File: config.mk
export PLATFORM = asap7
export DESIGN_NAME = pipeline_ctrl_flat
export DESIGN_NICKNAME = d
export VERILOG_FILES = /design/src/rtl/pipeline_ctrl_pkg.sv /design/src/rtl/pipeline_ctrl_if.sv /design/src/rtl/pipeline_ctrl_hazard_detect.sv /design/src/rtl/pipeline_ctrl.sv /design/src/flat_wrapper.sv
export SDC_FILE = /design/constraint.sdc
export NUM_CORES = 1
export LEC_CHECK = 0
export BUFFER_PORTS_ARGS = -buffer_cell BUFx2_ASAP7_75t_R
export CAP_MARGIN = 15
export CORE_AREA = 1.2 1.2 5.3 5.5
export CORNER = TC
export CTS_CLUSTER_DIAMETER = 5
export DETAILED_ROUTE_END_ITERATION = 7
export DIE_AREA = 0 0 6.5 6.7
export SETUP_SLACK_MARGIN = 15.0
export SYNTH_ARGS = -nofsm -noshare
export SYNTH_HDL_FRONTEND = slang
export SYNTH_SLANG_ARGS = --single-unit
File: constraint.sdc
# times in ps, capacitances in fF
create_clock -name CLK -period 290 [get_ports CLK]
set_clock_uncertainty 15 [all_clocks]
set_input_delay 14.5 -clock CLK [delete_from_list [all_inputs] [get_ports CLK]]
set_output_delay 14.5 -clock CLK [all_outputs]
set_load 1 [all_outputs]
File: src/rtl/pipeline_ctrl_pkg.sv
// Shared types for the pipeline controller: register index type, FSM state and the
// per-cycle enable/flush bundle, plus the rule table for a cycle the memory is not holding.
package pipeline_ctrl_pkg;

    localparam int REG_W_DEF = 5;

    typedef logic [REG_W_DEF-1:0] regbits_t;

    typedef enum logic [1:0] {
        RUN   = 2'd0,
        DWAIT = 2'd1,
        HALT  = 2'd2
    } pctrl_state_t;

    typedef struct packed {
        logic pc_wen;
        logic ifid_wen;
        logic ifid_flush;
        logic idex_wen;
        logic idex_flush;
        logic exmem_wen;
        logic exmem_flush;
        logic memwb_wen;
    } pctrl_ctl_t;

    localparam pctrl_ctl_t CTL_FREEZE = pctrl_ctl_t'(8'b0000_0000);
    localparam pctrl_ctl_t CTL_RUN    = pctrl_ctl_t'(8'b1101_0101);

    // Priority: taken branch > load-use > jump > fetch miss > free run.
    function automatic pctrl_ctl_t flow_ctl(input logic branch_taken, input logic lu_stall,
                                            input logic jump, input logic ihit);
        pctrl_ctl_t c;
        c = CTL_RUN;
        if (branch_taken) begin
            c.ifid_flush  = 1'b1;
            c.idex_flush  = 1'b1;
            c.exmem_flush = 1'b1;
        end else if (lu_stall) begin
            c.pc_wen     = 1'b0;
            c.ifid_wen   = 1'b0;
            c.idex_flush = 1'b1;
        end else if (jump) begin
            c.ifid_flush = 1'b1;
        end else if (!ihit) begin
            c.pc_wen     = 1'b0;
            c.ifid_flush = 1'b1;
        end
        return c;
    endfunction

endpackage

File: src/rtl/pipeline_ctrl_if.sv
// Hazard inputs and register-control outputs between datapath (master) and controller (slave).
// stall_count exists only when PIPELINE_CTRL_PERF_EN is defined.
interface pipeline_ctrl_if #(
    parameter int REG_W       = 5,
    parameter int STALL_CNT_W = 32
);
    logic             ihit;
    logic             dhit;
    logic             mem_dren;
    logic             mem_dwen;
    logic             idex_memread;
    logic [REG_W-1:0] idex_rt;
    logic [REG_W-1:0] ifid_rs;
    logic [REG_W-1:0] ifid_rt;
    logic             branch_taken;
    logic             jump;
    logic             halt;
    logic             pc_wen;
    logic             ifid_wen;
    logic             ifid_flush;
    logic             idex_wen;
    logic             idex_flush;
    logic             exmem_wen;
    logic             exmem_flush;
    logic             memwb_wen;
    logic             halted;
`ifdef PIPELINE_CTRL_PERF_EN
    logic [STALL_CNT_W-1:0] stall_count;
`endif

    modport master (
        output ihit, dhit, mem_dren, mem_dwen, idex_memread, idex_rt, ifid_rs, ifid_rt,
        output branch_taken, jump, halt,
        input  pc_wen, ifid_wen, ifid_flush, idex_wen, idex_flush, exmem_wen, exmem_flush,
        input  memwb_wen, halted
`ifdef PIPELINE_CTRL_PERF_EN
        , input stall_count
`endif
    );

    modport slave (
        input  ihit, dhit, mem_dren, mem_dwen, idex_memread, idex_rt, ifid_rs, ifid_rt,
        input  branch_taken, jump, halt,
        output pc_wen, ifid_wen, ifid_flush, idex_wen, idex_flush, exmem_wen, exmem_flush,
        output memwb_wen, halted
`ifdef PIPELINE_CTRL_PERF_EN
        , output stall_count
`endif
    );

endinterface

File: src/rtl/pipeline_ctrl_hazard_detect.sv
// Load-use compare: a load in ID/EX whose non-zero destination feeds the instruction in IF/ID.
module hazard_detect #(
    parameter int REG_W = 5
) (
    input  logic             idex_memread,
    input  logic [REG_W-1:0] idex_rt,
    input  logic [REG_W-1:0] ifid_rs,
    input  logic [REG_W-1:0] ifid_rt,
    output logic             lu_stall
);
    assign lu_stall = idex_memread && (idex_rt != '0) &&
                      ((idex_rt == ifid_rs) || (idex_rt == ifid_rt));
endmodule

File: src/rtl/pipeline_ctrl.sv
// Pipeline write-enable/flush controller (RUN/DWAIT/HALT FSM).
// Optional stall-cycle counter enabled by PIPELINE_CTRL_PERF_EN.
module pipeline_ctrl
    import pipeline_ctrl_pkg::*;
#(
    parameter int REG_W       = REG_W_DEF,
    parameter int STALL_CNT_W = 32
) (
    input logic            CLK,
    input logic            RST,
    pipeline_ctrl_if.slave pif
);
    pctrl_state_t state, next_state;
    pctrl_ctl_t   ctl;
    logic         lu_stall;
    logic         mem_busy;
    logic         is_halted;

    if (STALL_CNT_W < 1) begin : g_bad_cnt_w
        $error("STALL_CNT_W must be at least 1");
    end

    hazard_detect #(.REG_W(REG_W)) u_hazard_detect (
        .idex_memread(pif.idex_memread),
        .idex_rt     (pif.idex_rt),
        .ifid_rs     (pif.ifid_rs),
        .ifid_rt     (pif.ifid_rt),
        .lu_stall    (lu_stall)
    );

    assign mem_busy = (pif.mem_dren || pif.mem_dwen) && !pif.dhit;

    always_ff @(posedge CLK or posedge RST) begin
        if (RST) state <= RUN;
        else     state <= next_state;
    end

    always_comb begin
        next_state = state;
        case (state)
            RUN: begin
                if (pif.halt)    next_state = HALT;
                else if (mem_busy) next_state = DWAIT;
            end
            DWAIT:   if (pif.dhit) next_state = RUN;
            HALT:    next_state = HALT;
            default: next_state = RUN;
        endcase
    end

    // Outputs are forced quiet while RST is high, independent of state.
    always_comb begin
        ctl       = CTL_FREEZE;
        is_halted = 1'b0;
        if (!RST) begin
            case (state)
                RUN: begin
                    if (!pif.halt && !mem_busy)
                        ctl = flow_ctl(pif.branch_taken, lu_stall, pif.jump, pif.ihit);
                end
                DWAIT: begin
                    if (pif.dhit)
                        ctl = flow_ctl(pif.branch_taken, lu_stall, pif.jump, pif.ihit);
                end
                HALT:    is_halted = 1'b1;
                default: ;
            endcase
        end
    end

    assign pif.pc_wen      = ctl.pc_wen;
    assign pif.ifid_wen    = ctl.ifid_wen;
    assign pif.ifid_flush  = ctl.ifid_flush;
    assign pif.idex_wen    = ctl.idex_wen;
    assign pif.idex_flush  = ctl.idex_flush;
    assign pif.exmem_wen   = ctl.exmem_wen;
    assign pif.exmem_flush = ctl.exmem_flush;
    assign pif.memwb_wen   = ctl.memwb_wen;
    assign pif.halted      = is_halted;

`ifdef PIPELINE_CTRL_PERF_EN
    logic [STALL_CNT_W-1:0] stall_cnt;

    // Counts PC-hold cycles outside HALT; sticks at all-ones instead of wrapping.
    always_ff @(posedge CLK or posedge RST) begin
        if (RST)
            stall_cnt <= '0;
        else if ((state != HALT) && !ctl.pc_wen && (stall_cnt != '1))
            stall_cnt <= stall_cnt + 1'b1;
    end

    assign pif.stall_count = stall_cnt;
`endif

endmodule

File: src/flat_wrapper.sv
// flat-port wrapper written by rule: the top's interface ports become plain ports
module pipeline_ctrl_flat import pipeline_ctrl_pkg::*;
#(
    parameter int REG_W       = REG_W_DEF,
    parameter int STALL_CNT_W = 32
)
  (CLK, RST, pif_ihit, pif_dhit, pif_mem_dren, pif_mem_dwen, pif_idex_memread, pif_idex_rt, pif_ifid_rs, pif_ifid_rt, pif_branch_taken, pif_jump, pif_halt, pif_pc_wen, pif_ifid_wen, pif_ifid_flush, pif_idex_wen, pif_idex_flush, pif_exmem_wen, pif_exmem_flush, pif_memwb_wen, pif_halted);
  pipeline_ctrl_if #(.REG_W(REG_W), .STALL_CNT_W(STALL_CNT_W)) pif_i ();
  input logic CLK;
  input logic RST;
  input wire logic [$bits(pif_i.ihit)-1:0] pif_ihit;
  input wire logic [$bits(pif_i.dhit)-1:0] pif_dhit;
  input wire logic [$bits(pif_i.mem_dren)-1:0] pif_mem_dren;
  input wire logic [$bits(pif_i.mem_dwen)-1:0] pif_mem_dwen;
  input wire logic [$bits(pif_i.idex_memread)-1:0] pif_idex_memread;
  input wire logic [$bits(pif_i.idex_rt)-1:0] pif_idex_rt;
  input wire logic [$bits(pif_i.ifid_rs)-1:0] pif_ifid_rs;
  input wire logic [$bits(pif_i.ifid_rt)-1:0] pif_ifid_rt;
  input wire logic [$bits(pif_i.branch_taken)-1:0] pif_branch_taken;
  input wire logic [$bits(pif_i.jump)-1:0] pif_jump;
  input wire logic [$bits(pif_i.halt)-1:0] pif_halt;
  output wire logic [$bits(pif_i.pc_wen)-1:0] pif_pc_wen;
  output wire logic [$bits(pif_i.ifid_wen)-1:0] pif_ifid_wen;
  output wire logic [$bits(pif_i.ifid_flush)-1:0] pif_ifid_flush;
  output wire logic [$bits(pif_i.idex_wen)-1:0] pif_idex_wen;
  output wire logic [$bits(pif_i.idex_flush)-1:0] pif_idex_flush;
  output wire logic [$bits(pif_i.exmem_wen)-1:0] pif_exmem_wen;
  output wire logic [$bits(pif_i.exmem_flush)-1:0] pif_exmem_flush;
  output wire logic [$bits(pif_i.memwb_wen)-1:0] pif_memwb_wen;
  output wire logic [$bits(pif_i.halted)-1:0] pif_halted;
  assign pif_i.ihit = pif_ihit;
  assign pif_i.dhit = pif_dhit;
  assign pif_i.mem_dren = pif_mem_dren;
  assign pif_i.mem_dwen = pif_mem_dwen;
  assign pif_i.idex_memread = pif_idex_memread;
  assign pif_i.idex_rt = pif_idex_rt;
  assign pif_i.ifid_rs = pif_ifid_rs;
  assign pif_i.ifid_rt = pif_ifid_rt;
  assign pif_i.branch_taken = pif_branch_taken;
  assign pif_i.jump = pif_jump;
  assign pif_i.halt = pif_halt;
  assign pif_pc_wen = pif_i.pc_wen;
  assign pif_ifid_wen = pif_i.ifid_wen;
  assign pif_ifid_flush = pif_i.ifid_flush;
  assign pif_idex_wen = pif_i.idex_wen;
  assign pif_idex_flush = pif_i.idex_flush;
  assign pif_exmem_wen = pif_i.exmem_wen;
  assign pif_exmem_flush = pif_i.exmem_flush;
  assign pif_memwb_wen = pif_i.memwb_wen;
  assign pif_halted = pif_i.halted;
  pipeline_ctrl #(.REG_W(REG_W), .STALL_CNT_W(STALL_CNT_W)) u_core (.CLK(CLK), .RST(RST), .pif(pif_i));
endmodule
# Word-level counts from Yosys, hierarchy flattened
# Index checks and enable logic that the tools add are counted.
dict set report totals {
  reg_bits 2
  wordCells 41
}
dict set report op_classes {
  mux 22
  eq_ne 6
  reduce_logical 12
}
# cell count
set ops {}
lappend ops {{$mux 8} 3}
lappend ops {{$pmux 8 s2} 1}
lappend ops {{$mux 1} 13}
lappend ops {{$eq 5x5->1} 2}
lappend ops {{$mux 2} 4}
lappend ops {{$pmux 2 s3} 1}
lappend ops {{$reduce_bool 5->1} 1}
lappend ops {{$logic_and 1x1->1} 4}
lappend ops {{$logic_not 1->1} 3}
lappend ops {{$ne 3x2->1 const B} 1}
lappend ops {{$eq 2x1->1 const B} 1}
lappend ops {{$eq 2x2->1 const B} 1}
lappend ops {{$logic_not 2->1} 1}
lappend ops {{$logic_or 1x1->1} 2}
lappend ops {{$ne 2x2->1 const B} 1}
lappend ops {{$reduce_and 2->1} 1}

# Depth between registers and ports, before layout
# Gate-level depths: netlist of run 1.
dict set report depth {
  ltp_word 8
  ltp_mapped 5
  ltp_nobuf 5
}

# Hierarchy
# A second synthesis of run 1 with hierarchy kept.
dict set report hier_totals {
  cells_unflattened 41
  hier_area_um2 5.103
}
# module cells_each seq_area_each_um2 area_each_um2 instances
set by_module_without_submodules {}
lappend by_module_without_submodules {pipeline_ctrl 27 0.758 2.931 1}
lappend by_module_without_submodules {hazard_detect 14 0.000 2.172 1}

# Worst setup path before layout of run 1
# Ideal clock, no wire load.
dict set report synth_path {
  path_type {register to output}
  startpoint {reg u_core.state[0]}
  endpoint {out pif_ifid_flush}
  slack_ps 67.7
  t_arrival_ps 192.8
  required_ps 260.5
  path_buffers 0
  path_stages_with_launch 5
  cell_sequence {DFFASRHQNx1 AOI211x1 NAND2x1 INVx1 OA211x2}
}
dict set report synth_via {
  elab_chain_cells 3
}
# item line
set synth_lines {}
lappend synth_lines {{start, declared} pipeline_ctrl.sv:13} ;# pctrl_state_t state, next_state;
lappend synth_lines {{start signal, assigned} pipeline_ctrl.sv:35} ;# else state <= next_state;
lappend synth_lines {{$eq 2x1->1 / $logic_not 2->1 (equally long branches)} pipeline_ctrl.sv:56} ;# case (state)
lappend synth_lines {{$pmux 8 s2 *} pipeline_ctrl.sv:56}
lappend synth_lines {{$mux 8 *} pipeline_ctrl.sv:55} ;# if (!RST) begin
lappend synth_lines {{end, declared} flat_wrapper.sv:24} ;# output wire logic [$bits(pif_i.ifid_flush)-1:0] pif_ifid_flush;
# Mark *: on every way between the ends. The rest lies on a longest branch, timed or not.

# Worst setup path after layout of run 1
# Same ends and word-level chain as after synthesis.

==> results.sh, run 1 <==
export IMPL_grt_max_degree=8
export IMPL_endpoint_kind="primary output"
export IMPL_max_freq_mhz=3760
export IMPL_core_area_um2=16.4
export IMPL_regMostFlops="u_core.state"
export IMPL_power_frac_seq_pct=15.4
export IMPL_synth_area_top_cells="XOR2x2, DFFASRHQNx1, OR5x1"
export IMPL_wl_um=128
export IMPL_power_switching_share_pct=26.4
export IMPL_combPwrFrac_pct=47.0
export IMPL_critPathSlowestCell="DFFASRHQNx1"
export IMPL_ant_nets=0
export IMPL_worstSetupPathType="flop to primary output"
export IMPL_netlist_area_um2=4.90
export IMPL_synth_warning_count=1
export IMPL_synthXorXnorAreaFrac_pct=32.7
export IMPL_relSlewSlack_pct=84.2
export IMPL_place_detailed_hpwl_um=119
export IMPL_gr_total_overflow=0
export IMPL_synth_simple_gate_area_share_pct=21.4
export IMPL_power_density_mw_per_mm2=4260
export IMPL_cts_buffer_depth=2
export IMPL_cp_required_ps=261
export IMPL_synth_area_leader_cell="XOR2x2"
export IMPL_grt_pass1_vias=582
export IMPL_cts_sinks=2
export IMPL_yosys_cell_types_count=17
export IMPL_ios=34
export IMPL_setup_ws_ps=24.0
export IMPL_ys_seq_elements=2
export IMPL_wl_m4_um=20
export IMPL_root_buffer="BUFx2"
export IMPL_rr_endpoint="u_core.state[0]"
export IMPL_synth_compound_area_share_pct=21.1
export IMPL_vias_per_cell=4.54
export IMPL_power_switching_uw=9.88
export IMPL_reg2reg_from="u_core.state[0]"
export IMPL_finalHoldViolations=0
export IMPL_synth_top_cell_area_share_pct=32.7
export IMPL_vdd_drop_max_mv=1.69
export IMPL_dominantRegCellSynth="DFFASRHQNx1"
export IMPL_maxCapViolations=0
export IMPL_clk_latency_ps=32
export IMPL_drc=0
export IMPL_postSynthCellCount=41
export IMPL_status="complete, no violations"
export IMPL_reg_largest_list="u_core.state (2)"
export IMPL_die_y_um=6.70
export IMPL_clk_pin_slew_worst_paths_ps=7
export IMPL_grt_usage_pct=3.74
export IMPL_startpoint="u_core.state[0]"
export IMPL_rrSetupSlack_ps=128
export IMPL_cp_slowest_stage_delay_ps=73
export IMPL_setup_violations=0
export IMPL_area_sequential_um2=0.758
export IMPL_yosysMostFrequentCell="XOR2x2"
export IMPL_p_leak_uw=0.00732
export IMPL_reg2reg_depth=3
export IMPL_place_ws_ps=42.2
export IMPL_synthArstFlopShare_pct=100
export IMPL_cp_max_fo=6
export IMPL_synthAdderAreaFrac_pct=0
export IMPL_m3_length_um=51
export IMPL_first_pass_iters=2
export IMPL_path_cells="AO21x1, NAND2x1, INVx2, OA211x2, BUFx2"
export IMPL_min_period_over_period_pct=91.7
export IMPL_p_clk_share_pct=37.6
export IMPL_setup_tns_ps=0
export IMPL_period_minus_slack_ps=266
export IMPL_gp_congestion=0.475
export IMPL_cts_htree_levels=1
export IMPL_netlist_top_cells_count="XOR2x2, INVx1, AND3x1, OR5x1"
export IMPL_io_buffers=33
export IMPL_start_util_pct=29.9
export IMPL_arrival_ps=236
export IMPL_die_w_um=6.50
export IMPL_drt_wirelength_per_cell_um=1.14
export IMPL_synth_area_per_cell_um2=0.119
export IMPL_slew_violations=0
export IMPL_vias=509
export IMPL_cts_tree="done"
export IMPL_hold_class="primary input to async pin"
export IMPL_rsz0062_at_grt="no"
export IMPL_synth_comb_area_leader="XOR/XNOR gates"
export IMPL_synth_seq_area_share_pct=15.5
export IMPL_startpoint_type="flop"
export IMPL_drt_iter0_markers=9
export IMPL_fillers=116
export IMPL_worstSetupEndpoint="pif_ifid_flush"
export IMPL_nets=109
export IMPL_num_rows=15
export IMPL_multi_input_area_um2=3.69
export IMPL_antenna_cells=0
export IMPL_worstMarginPinSlew_ps=50.5
export IMPL_area_growth_pct=79.2
export IMPL_grt_pass1_wl_um=210
export IMPL_cts_buffers=3
export IMPL_dieArea_um2=43.6
export IMPL_drive_above_1_share_pct=72.0
export IMPL_largest_reg_flops=2
export IMPL_cellInternalPower_uw=27.5
export IMPL_m2_length_um=42
[cell type report]
| type | count | share of cell area, % |
|---|---|---|
| timing repair buffer | 39 | 32.6 |
| sequential | 2 | 8.64 |
| tap | 30 | 9.97 |
| inverter | 6 | 3.32 |
| multi-input combinational | 30 | 42.0 |
| clock buffer | 3 | 2.49 |
| tie | 2 | 0.997 |
[how the worst min path moves through the flow]
stage | from | endpoint | slack [ps] | cells after the start
after floorplan | RST | u_core.state[0] | -16 | 1
final | RST | u_core.state[1] | 5 | 4
after CTS | RST | u_core.state[1] | 5 | 4
after global placement | RST | u_core.state[1] | 5 | 2
after detailed placement | RST | u_core.state[0] | 5 | 2
after global routing | RST | u_core.state[1] | 7 | 4
[kinds of logic (layout without fill, tap and decap cells)]
logic type | Yosys count | after routing
other cells | 1 | 2
simple gates | 11 | 11
xor+xnor | 10 | 10
buf+inv | 8 | 48
compound gates | 9 | 9
flops | 2 | 2
[per-layer routing]
metal	track usage [%]	vias up	share of wire, %
M4	3.01	12	16
M2	6.14	241	33
M7	0	-	0
M1	-	220	-
M5	2.57	0	10
M6	0	0	0
M3	6.94	36	40
[repair_timing]
| action | CTS | global route |
|---|---|---|
| endpoints found under the setup margin | 2 | 2 |
| gates resized for setup | 1 | 1 |
| hold buffers | 5 | 0 |
| pin swaps | 1 | 1 |
| hold endpoints to repair | 4 | 0 |
| setup buffers | 0 | 1 |
[power groups by stage]
stage | sequential [uW] | combinational (uW) | clock [uW]
floorplan | 5.82 | 8.62 | 0
global placement | 5.82 | 16.7 | 0
detailed placement | 5.82 | 16.8 | 0
CTS | 5.75 | 17.7 | 14.2
global route | 5.75 | 18.5 | 15.1
finish | 5.75 | 17.6 | 14.1
[cell usage in the layout, fill, tap and decap left out]
| cell type | n |
|---|---|
| BUFx2 | 41 |
| XOR2x2 | 10 |
| INVx1 | 4 |
| AND3x1 | 3 |
| OR5x1 | 3 |
| INVx2 | 2 |
| OA21x2 | 2 |
| NAND2x1 | 2 |
| OR3x1 | 2 |
| OA211x2 | 2 |
| DFFASRHQNx1 | 2 |
| TIEHIx1 | 2 |
| NOR2x1 | 1 |
| OAI21x1 | 1 |
| AOI211x1 | 1 |
| AO21x1 | 1 |
| AO21x2 | 1 |
| AOI21x1 | 1 |
| BUFx3 | 1 |
[metrics by stage]
stage | hold slack (ps) | util [%] | instances | total power [uW] | area, um^2
after floorplan | -15.5 | - | 42 | 14.4 | 4.94
after CTS | 4.76 | 52.9 | 111 | 37.6 | 8.68
after detailed placement | 4.88 | 49.2 | 103 | 22.6 | 8.08
after global placement | 5.02 | 49.2 | 103 | 22.5 | 8.08
after global routing | 6.79 | 53.5 | 112 | 39.4 | 8.78
final | 4.61 | 53.5 | 112 | 37.4 | 8.78
[worst max-delay path: cells and delay by family (launching register included)]
family / cells / cell delay, ps
compound gates: 2 / 75
buf+inv: 2 / 36
simple gates: 1 / 20
flops: 1 / 73
Note: power is estimated with default switching activity, not from simulation.
==> run 2: changes to the inputs <==
Settings changed: RECOVER_POWER set to 25.
==> results.sh, run 2 (synthesized netlist as in run 1, its figures left out) <==
export IMPL_arrival_ps=236
export IMPL_setup_violations=0
export IMPL_area_growth_pct=78.9
export IMPL_cp_required_ps=261
export IMPL_relSlewSlack_pct=84.2
export IMPL_drt_wirelength_per_cell_um=1.14
export IMPL_slew_violations=0
export IMPL_die_w_um=6.50
export IMPL_reg2reg_from="u_core.state[0]"
export IMPL_min_period_over_period_pct=91.7
export IMPL_dieArea_um2=43.6
export IMPL_worstSetupPathType="flop to primary output"
export IMPL_nets=109
export IMPL_cts_tree="done"
export IMPL_final_cell_mix="BUFx2, XOR2x2, INVx1"
export IMPL_vias=509
export IMPL_wl_um=128
export IMPL_drc=0
export IMPL_startpoint="u_core.state[0]"
export IMPL_p_leak_uw=0.00726
export IMPL_period_minus_slack_ps=266
export IMPL_grt_pass1_vias=582
export IMPL_status="complete, no violations"
export IMPL_reg_largest_list="u_core.state (2)"
export IMPL_io_buffers=33
export IMPL_die_y_um=6.70
export IMPL_place_detailed_hpwl_um=119
export IMPL_antenna_cells=0
export IMPL_drt_iter0_markers=9
export IMPL_fin_hold_ws_ps=4.61
export IMPL_endpoint_kind="primary output"
export IMPL_grt_usage_pct=3.74
export IMPL_gr_total_overflow=0
export IMPL_power_density_mw_per_mm2=4270
export IMPL_layout_commonest_cell="BUFx2"
export IMPL_grt_pass1_wl_um=210
export IMPL_maxCapViolations=0
export IMPL_hold_class="primary input to async pin"
export IMPL_ios=34
export IMPL_cts_htree_levels=1
export IMPL_drive_above_1_share_pct=70.7
export IMPL_core_area_um2=16.4
export IMPL_vias_per_cell=4.54
export IMPL_largest_reg_flops=2
export IMPL_gp_congestion=0.475
export IMPL_vdd_drop_max_mv=1.69
export IMPL_clk_pin_slew_worst_paths_ps=7
export IMPL_worstMarginPinSlew_ps=50.5
export IMPL_cts_buffers=3
export IMPL_finalHoldViolations=0
export IMPL_start_util_pct=29.9
export IMPL_regMostFlops="u_core.state"
export IMPL_clk_latency_ps=32
export IMPL_max_freq_mhz=3760
export IMPL_cts_buffer_depth=2
export IMPL_startpoint_type="flop"
export IMPL_first_pass_iters=2
export IMPL_grt_max_degree=8
export IMPL_num_rows=15
export IMPL_cts_sinks=2
export IMPL_setup_tns_ps=0
export IMPL_root_buffer="BUFx2"
export IMPL_rsz0062_at_grt="no"
export IMPL_ant_nets=0
export IMPL_cp_max_fo=6
-- run 2: changes by cell type in the layout (fill, tap and decap cells not counted) --
cell | before | now
INVx2 | 2 | 1
INVx1 | 4 | 5
-- run 2: worst paths after layout --
check | endpoint | slack [ps] | cells after the start
setup / recovery | pif_ifid_flush | 24 | 5
hold reg to reg | u_core.state[0] | 66 | 2
hold / removal | u_core.state[1] | 5 | 4
min in group CLK | u_core.state[1] | 16 | 3
max in group asynchronous | u_core.state[0] | 240 | 4
setup reg to reg | u_core.state[0] | 128 | 3
-- run 2: worst max-delay path: stages, from the launching register on --
cell and delay (ps):
DFFASRHQNx1 73, AO21x1 36, NAND2x1 20, INVx2 16, OA211x2 39, BUFx2 21
-- run 2: report_power, final --
part           internal, uW  total [uW]  switching (uW)
logic                  11.5        17.6            6.09
registers              5.75        5.75       0.0000144
clock network          10.3        14.1            3.79
-- run 2: what timing repair did --
| item | CTS | global route |
|---|---|---|
| setup endpoints to repair | 2 | 2 |
| setup buffers | 0 | 1 |
| gates resized for setup | 1 | 1 |
| hold endpoints to repair | 4 | 0 |
| pin swaps | 1 | 1 |
| hold buffers | 5 | 0 |
-- run 2: final cells by class --
cell class	count	area [um^2]
clock buffers	3	0.219
fillers	117	7.64
inverters	6	0.277
multi-input cells	30	3.69
flip-flops and latches	2	0.758
well taps	30	0.875
tie cells	2	0.0875
repair buffers	39	2.86
-- run 2: metal layers --
metal  routed length [um]  track usage (%)  vias to the layer above
M7                      0                0                        -
M6                      0                0                        0
M5                     13             2.57                        0
M4                     20             3.01                       12
M3                     51             6.94                       36
M2                     42             6.14                      241
M1                      -                -                      220
-- run 2: metrics by stage --
step	instances	utilization, %	instance area, um^2	worst slack, ps	power, uW
4_1_cts	111	52.9	8.68	20.9	37.6
6_report	112	53.4	8.76	24.0	37.4
5_1_grt	112	53.4	8.76	13.8	39.4
3_3_place_gp	103	49.2	8.08	44.4	22.5
3_5_place_dp	103	49.2	8.08	42.2	22.6
2_1_floorplan	42	-	4.94	67.7	14.4
==> run 3: changes to the inputs <==
Settings changed: ABC_AREA set to 1, PLACE_DENSITY set to 0.71.
==> results.sh, run 3 <==
export IMPL_status="complete, no violations"
export IMPL_relSlewSlack_pct=88.6
export IMPL_cts_buffers=3
export IMPL_period_minus_slack_ps=274
export IMPL_core_area_um2=16.4
export IMPL_vdd_drop_max_mv=2.39
export IMPL_grt_pass1_vias=651
export IMPL_cts_tree="done"
export IMPL_layout_commonest_cell="BUFx2"
export IMPL_drive_above_1_share_pct=66.7
export IMPL_ios=34
export IMPL_cts_htree_levels=1
export IMPL_finalHoldViolations=0
export IMPL_cts_sinks=2
export IMPL_reg_largest_list="u_core.state (2)"
export IMPL_drc=0
export IMPL_ant_nets=0
export IMPL_regMostFlops="u_core.state"
export IMPL_endpoint_kind="primary output"
export IMPL_final_cells=126
export IMPL_synth_area_top_cells="XNOR2x2, DFFASRHQNx1, NAND2x1"
export IMPL_fillers=109
export IMPL_synth_seq_area_share_pct=13.0
export IMPL_fin_total_pwr_uw=78.3
export IMPL_ys_seq_elements=2
export IMPL_synth_warning_count=1
export IMPL_rsz0062_at_grt="yes"
export IMPL_dominantRegCellSynth="DFFASRHQNx1"
export IMPL_netlist_top_cells_count="XNOR2x2, INVx1, NAND2x1"
export IMPL_yosysMostFrequentCell="XNOR2x2"
export IMPL_design_area_um2=10.2
export IMPL_grt_pass1_wl_um=225
export IMPL_cp_max_fo=5
export IMPL_multi_input_area_um2=4.53
export IMPL_worstSetupPathType="flop to primary output"
export IMPL_hold_class="primary input to async pin"
export IMPL_max_freq_mhz=3650
export IMPL_io_buffers=33
export IMPL_final_cell_mix="BUFx2, XNOR2x2, BUFx3"
export IMPL_die_w_um=6.50
export IMPL_synth_area_leader_cell="XNOR2x2"
export IMPL_nets=123
export IMPL_drt_wirelength_per_cell_um=1.25
export IMPL_grt_max_degree=6
export IMPL_largest_reg_flops=2
export IMPL_yosys_cell_types_count=21
export IMPL_min_period_over_period_pct=94.5
export IMPL_wl_um=157
export IMPL_netlist_area_um2=5.83
export IMPL_cts_buffer_depth=2
export IMPL_synth_top_cell_area_share_pct=24.8
export IMPL_antenna_cells=0
export IMPL_synth_area_per_cell_um2=0.114
export IMPL_drt_iter0_markers=5
export IMPL_p_leak_uw=0.00945
export IMPL_arrival_ps=245
export IMPL_dp_cells=113
export IMPL_die_y_um=6.70
export IMPL_dieArea_um2=43.6
export IMPL_slew_violations=0
export IMPL_worstMarginPinSlew_ps=36.4
export IMPL_vias_per_cell=4.56
export IMPL_grt_usage_pct=4.12
export IMPL_start_util_pct=35.6
export IMPL_first_pass_iters=2
export IMPL_maxCapViolations=0
export IMPL_cp_required_ps=261
export IMPL_vias=575
export IMPL_setup_violations=0
export IMPL_place_detailed_hpwl_um=129
export IMPL_fin_hold_ws_ps=4.59
export IMPL_setup_tns_ps=0
export IMPL_dpl_cell_area_um2=9.01
export IMPL_clk_pin_slew_worst_paths_ps=7
export IMPL_clk_latency_ps=33
export IMPL_postSynthCellCount=51
export IMPL_gr_total_overflow=0
export IMPL_synthArstFlopShare_pct=100
export IMPL_num_rows=15
export IMPL_gp_congestion=0.497
export IMPL_area_sequential_um2=0.758
export IMPL_area_growth_pct=75.3
export IMPL_startpoint_type="flop"
export IMPL_root_buffer="BUFx2"
export IMPL_power_density_mw_per_mm2=7660
## run 3: repair_timing
item	4_1_cts	5_1_grt
gates resized for setup	0	4
setup endpoints to repair	1	3
endpoints found under the hold margin	3	0
pin swaps	2	4
setup buffers	3	4
hold buffers	3	0
## run 3: critical path, cell delays in order (launching register included)
cell,delay (ps)
DFFASRHQNx1,62
INVx1,20
OR3x1,34
AOI21x1,23
NAND2x2,18
AND2x4,24
AOI21x1,11
BUFx3,18
## run 3: path summary, 6_finish.rpt
| kind | to | slack (ps) | startpoint | cells after the start |
|---|---|---|---|---|
| max reg2reg | u_core.state[0] | 124 | u_core.state[1] | 3 |
| min reg2reg | u_core.state[0] | 63 | u_core.state[1] | 1 |
| max | pif_pc_wen | 16 | u_core.state[1] | 7 |
| min | u_core.state[0] | 5 | RST | 4 |
| max in group asynchronous | u_core.state[1] | 239 | RST | 4 |
| min in group CLK | u_core.state[0] | 5 | pif_dhit | 3 |
## run 3: per-layer routing
metal	routed length [um]	GRT usage, %
M7	0	0
M4	14	1.36
M3	70	7.62
M2	50	7.26
M6	0	0
M5	21	4.32
## run 3: cell families after synthesis
kind of cell           after synthesis  share of synthesized area, %
AO/OA/AOI/OAI                        9                          17.5
AND/OR/NAND/NOR                     18                          31.8
XOR/XNOR                            10                          27.5
other                                1                         0.750
buffers and inverters               11                          9.50
flip-flops                           2                          13.0
## run 3: area by class of cell
| cell class | instances | area share (%) |
|---|---|---|
| clock buffer | 3 | 2.14 |
| inverter | 9 | 3.99 |
| timing repair buffer | 43 | 32.7 |
| sequential | 2 | 7.42 |
| multi-input combinational | 37 | 44.4 |
| tap | 30 | 8.56 |
| tie | 2 | 0.856 |
## run 3: power by group
part           switching (uW)  internal (uW)
sequential               2.87           12.4
combinational            19.5           28.6
clock                    4.55           10.3
total                    26.9           51.3
## run 3: metrics by stage
stage	utilization, %	setup slack, ps
finish	62.3	15.9
global route	62.3	6.24
global placement	54.9	39.8
floorplan	-	59.5
detailed placement	54.9	34.1
CTS	59.6	17.2
